==> config.mk <==
export PLATFORM = ihp-sg13g2
export DESIGN_NAME = add_seq
export DESIGN_NICKNAME = d
export VERILOG_FILES = /design/src/rtl/add_seq.sv
export SDC_FILE = /design/constraint.sdc
export NUM_CORES = 1
export LEC_CHECK = 0
export BUFFER_PORTS_ARGS = -buffer_cell sg13g2_buf_1
export CAP_MARGIN = 20
export CORE_MARGIN = 20
export CORE_UTILIZATION = 45
export DETAILED_ROUTE_END_ITERATION = 7
export PLACE_DENSITY = 0.77
export SLEW_MARGIN = 20
export SYNTH_ARGS = -nofsm -noshare
export SYNTH_HDL_FRONTEND = slang
export SYNTH_SLANG_ARGS = --single-unit
==> constraint.sdc <==
create_clock -name clk -period 2 [get_ports clk]
set_input_delay 0.4 -clock clk [delete_from_list [all_inputs] [get_ports clk]]
set_output_delay 0.4 -clock clk [all_outputs]
set_load 0.01 [all_outputs]
==> src/rtl/add_seq.sv <==
// Multi-cycle add/sub: a +/- b over WIDTH bits, CHUNK bits per clock, with valid/ready handshakes.
// Optional ovf/zero result flags when ADD_SEQ_FLAGS_EN is defined.
module add_seq #(
    parameter int WIDTH = 32,
    parameter int CHUNK = 8
) (
    input  logic             clk,
    input  logic             rst,
    input  logic             in_valid,
    output logic             in_ready,
    input  logic [WIDTH-1:0] a,
    input  logic [WIDTH-1:0] b,
    input  logic             cin,
    input  logic             sub,
    output logic             out_valid,
    input  logic             out_ready,
    output logic [WIDTH-1:0] s,
    output logic             cout
`ifdef ADD_SEQ_FLAGS_EN
    ,
    output logic             ovf,
    output logic             zero
`endif
);

    localparam int N    = WIDTH / CHUNK;
    localparam int IDXW = (N > 1) ? $clog2(N) : 1;
    localparam logic [IDXW-1:0] LAST_IDX = IDXW'(N - 1);

    typedef enum logic [1:0] {
        IDLE = 2'd0,
        RUN  = 2'd1,
        DONE = 2'd2
    } state_t;

    state_t            state_r;
    state_t            state_s;
    logic [WIDTH-1:0]  a_r;
    logic [WIDTH-1:0]  b_r;
    logic              c_r;
    logic [IDXW-1:0]   idx_r;
    logic [CHUNK:0]    sum_s;
    logic [WIDTH-1:0]  s_next_s;
    logic              last_s;

    // State register
    always_ff @(posedge clk) begin
        if (rst) begin
            state_r <= IDLE;
        end else begin
            state_r <= state_s;
        end
    end

    // Next-state logic
    always_comb begin
        state_s = state_r;
        case (state_r)
            IDLE: begin
                if (in_valid) begin
                    state_s = RUN;
                end else begin
                    state_s = IDLE;
                end
            end
            RUN: begin
                if (last_s) begin
                    state_s = DONE;
                end else begin
                    state_s = RUN;
                end
            end
            DONE: begin
                if (out_ready) begin
                    state_s = IDLE;
                end else begin
                    state_s = DONE;
                end
            end
            default: state_s = IDLE;
        endcase
    end

    // Handshake outputs decoded purely from the state register
    always_comb begin
        in_ready  = (state_r == IDLE);
        out_valid = (state_r == DONE);
    end

    // One chunk of the carry chain, and s with that chunk merged in
    always_comb begin
        last_s   = (idx_r == LAST_IDX);
        sum_s    = {1'b0, a_r[idx_r*CHUNK +: CHUNK]} + {1'b0, b_r[idx_r*CHUNK +: CHUNK]}
                 + {{CHUNK{1'b0}}, c_r};
        s_next_s = s;
        s_next_s[idx_r*CHUNK +: CHUNK] = sum_s[CHUNK-1:0];
    end

    // Operand capture and chunk-by-chunk result accumulation
    always_ff @(posedge clk) begin
        if (rst) begin
            a_r   <= {WIDTH{1'b0}};
            b_r   <= {WIDTH{1'b0}};
            c_r   <= 1'b0;
            idx_r <= {IDXW{1'b0}};
            s     <= {WIDTH{1'b0}};
            cout  <= 1'b0;
`ifdef ADD_SEQ_FLAGS_EN
            ovf   <= 1'b0;
            zero  <= 1'b0;
`endif
        end else begin
            case (state_r)
                IDLE: begin
                    if (in_valid) begin
                        a_r   <= a;
                        b_r   <= b ^ {WIDTH{sub}};
                        c_r   <= cin | sub;
                        idx_r <= {IDXW{1'b0}};
                    end
                end
                RUN: begin
                    s   <= s_next_s;
                    c_r <= sum_s[CHUNK];
                    if (last_s) begin
                        cout <= sum_s[CHUNK];
`ifdef ADD_SEQ_FLAGS_EN
                        ovf  <= (a_r[WIDTH-1] == b_r[WIDTH-1]) & (s_next_s[WIDTH-1] != a_r[WIDTH-1]);
                        zero <= (s_next_s == {WIDTH{1'b0}});
`endif
                    end else begin
                        idx_r <= idx_r + IDXW'(1);
                    end
                end
                default: begin
                end
            endcase
        end
    end

endmodule

==> impl_metrics.toml <==
[synth]
netlist_area_sq_um = 9702
synth_top_area_share = 0.5151
yosys-top-cells-area = "dfrbpq_1 52%, nand2_1 7.3%, nor2_1 7.2%, mux4_1 6.3%, a21oi_1 5.8%"
syn_inst = 577
ys_ff_latch = 102
syn_avg_cell_area_sq_um = 16.81
ys_seq_area_frac = 0.5151
synth_cell_types = 30
post-synth-top-area-cell = "dfrbpq_1"
ys_warn_count = 1

[place]
portBuffers = 104
post-dp-hpwl_microns = 16130
place_congestion = 0.5390

[hold_path]
hold_end = "a_r[15]"
holdPathStages = 3
hp-class = "in2reg"
hold_start = "a[15]"

[global_route]
grt_max_degree = 17
grt_pass1_wl_microns = 30740
grt_overflow = 0
grt_pass1_vias = 4784
track_usage = 0.07907
antenna_found_initial = 0

[routing]
post-route-drc-count = 0
ant_nets = 0
vias_per_cell = 5.429
wl_microns = 19840
num_vias = 4457
drt_iter0_markers = 159
firstDrtPassIters = 4
wire_per_inst_microns = 24.17

[clocking]
cts.htree.levels = 4
clk_path_buf_depth = 2
clk_pin_slew_worst_paths_ps = 30
cts_sinks = 102
clk_latency_ps = 300
numCtsBuffers = 17
clockRootBuffer = "buf_8"
cts_tree = "built"

[timing]
max_freq_mhz = 530.1
worst_pin_slew_ps = 459.4
slew_violations = 0
rsz0062_at_grt = "false"
period_minus_slack_ps = 1887
clock_skew_ps = 5.161
hold_viol_final = 0
finalSetupTns_ps = 0
relSlewSlack = 0.8168
finalSetupViolCount = 0
fin_crit_sh = 0.9433
drv_fanout = 1
fin_hold_ws_ps = 274.6

[floorplan]
dieArea_sq_um = 34910
initial_core_util = 0.4613
core-area_sq_um = 21030
dieHeight_microns = 186.8
row_count = 38
tapCellCount = 0
die_w_microns = 186.8
io_pins = 105

[run_status]
status = "finished with violations"
violations = "max-fanout violations"

[worst_setup_path]
cpMaxStageDelayCell = "mux4_1"
r2r_slack_ps = 110
reg2reg_depth = 10
reg2reg_to = "s[23]"
worstSetupStartpoint = "idx_r[0]"
path_class = "reg2reg"
r2r-start = "idx_r[0]"
cp_data_arrival_time_ps = 2060
endpoint_kind = "flip-flop"
critical_path.max_stage_delay_ps = 320
cp_data_required_time_ps = 2180
crit_chain = "buf_8 > buf_1 > mux4_1 > xnor2_1 > or2_1 > nor2_1 > a221oi_1 > buf_2 > nor4_1 > nor3_2"
crit_fanout = 8
startpoint_type = "flip-flop"

[layout]
fill_cells = 1124
drive_above_1_share = 0.03289
synthToLayoutAreaGrowth_pct = 24.24
nets = 883
diodes = 0
final_core_util = 0.5732

[power_and_ir_drop]
power_frac_seq = 0.560
clkPwrFrac = 0.346
p_sw_mw = 0.9457
switching_share = 0.1797
peakVddDrop_mv = 6.938
power_mw = 5.264
powerDensity_nw_per_um2 = 436.7
internal_power_mw = 4.318
combPwrFrac = 0.094
power_leakage_nw = 625.3

[job]
cap_violations = 0
-- timing repair --
item,CTS,global route
endpoints found under the hold margin,0,0
resized for setup,0,2
setup buffers,0,1
hold buffers,0,0
endpoints found under the setup margin,0,6
-- layout by cell type, fill, tap and decap left out, types with 17 or more instances in the layout --
master	n
buf_1	156
dfrbpq_1	102
nor2_1	96
tiehi	102
a21oi_1	61
inv_1	17
o21ai_1	20
nand2_1	97
nor3_1	43
xor2_1	34
-- Yosys cell counts --
cell type / count
nand2b_1: 5
mux4_1: 16
dfrbpq_1: 102
buf_16: 1
nor4_1: 2
and3_1: 2
a221oi_1: 4
buf_2: 2
and2_1: 5
xor2_1: 34
tiehi: 1
buf_8: 1
nor2_1: 96
nand3b_1: 1
or3_1: 1
a21o_1: 3
nand3_1: 1
nor2b_1: 3
a22oi_1: 7
nand2_1: 97
or2_1: 4
xnor2_1: 11
and4_1: 1
buf_4: 2
buf_1: 41
nor3_1: 44
inv_1: 7
nor3_2: 1
o21ai_1: 20
a21oi_1: 62
-- kinds of logic (layout without fill, tap and decap cells) --
| logic type | Yosys count | in the layout | share of synthesized area |
|---|---|---|---|
| AND/OR/NAND/NOR | 263 | 263 | 0.2130 |
| flip-flops | 102 | 102 | 0.5151 |
| AO/OA/AOI/OAI | 96 | 96 | 0.09442 |
| buffers and inverters | 54 | 197 | 0.04657 |
| XOR/XNOR | 45 | 45 | 0.06733 |
| multiplexers | 16 | 16 | 0.06284 |
| other | 1 | 102 | 0.0007481 |
-- power groups by stage --
stage	Clock, mW	Combinational, mW	Sequential (mW)
3_5_place_dp	0	0.485	2.97
6_report	1.82	0.494	2.95
4_1_cts	1.84	0.488	2.95
3_3_place_gp	0	0.474	2.97
2_1_floorplan	0	0.344	2.96
5_1_grt	1.92	0.552	2.96
-- per-stage QoR --
step | instance area, sq um | setup WS (ps) | cells
global placement | 11230 | 165.5 | 793
floorplan | 10430 | 435.5 | 678
CTS | 12030 | 116.7 | 820
finish | 12050 | 113.4 | 821
global route | 12050 | 7.989 | 821
detailed placement | 11230 | 130.4 | 793
-- metal layers --
| metal | vias to the layer above | wire length (microns) | part of all wire | GRT usage |
|---|---|---|---|---|
| Metal1 | 2407 | - | - | - |
| Metal4 | 0 | 322 | 0.016 | 0.001690 |
| Metal5 | - | 0 | 0 | 0 |
| Metal2 | 2004 | 10420 | 0.53 | 0.1917 |
| Metal3 | 46 | 9101 | 0.46 | 0.1296 |
-- critical path: cells and delay by family (launching register included) --
family,cells,cell delay (ps)
and+or+nand+nor,4,490
buffers and inverters,3,420
muxes,1,320
DFF,1,290
xor gates and xnor gates,1,150
AOI/OAI and AO/OA,1,100
-- registers in the layout (all words and copies together) (netlist names) --
name / flops
b_r: 32
cout: 1
a_r: 32
idx_r: 2
s: 32
c_r: 1
state_r: 2
-- final cells by class --
class                   count  area, sq um  area share
repair buffers            163         1216      0.1009
clock buffers              17        749.3     0.06217
flip-flops and latches    102         4997      0.4146
multi-input cells         420         4258      0.3533
tie cells                 102        740.3     0.06142
clock inverters            10        54.43    0.004516
inverters                   7        38.10    0.003161
-- worst max-delay path by stage --
stage,slack (ps),endpoint
finish,110,s[23]
global route,8,s[23]
CTS,120,s[7]
detailed placement,130,s[7]
global placement,170,s[7]
floorplan,440,s[15]
No activity file was read; power rests on OpenSTA's default activity.
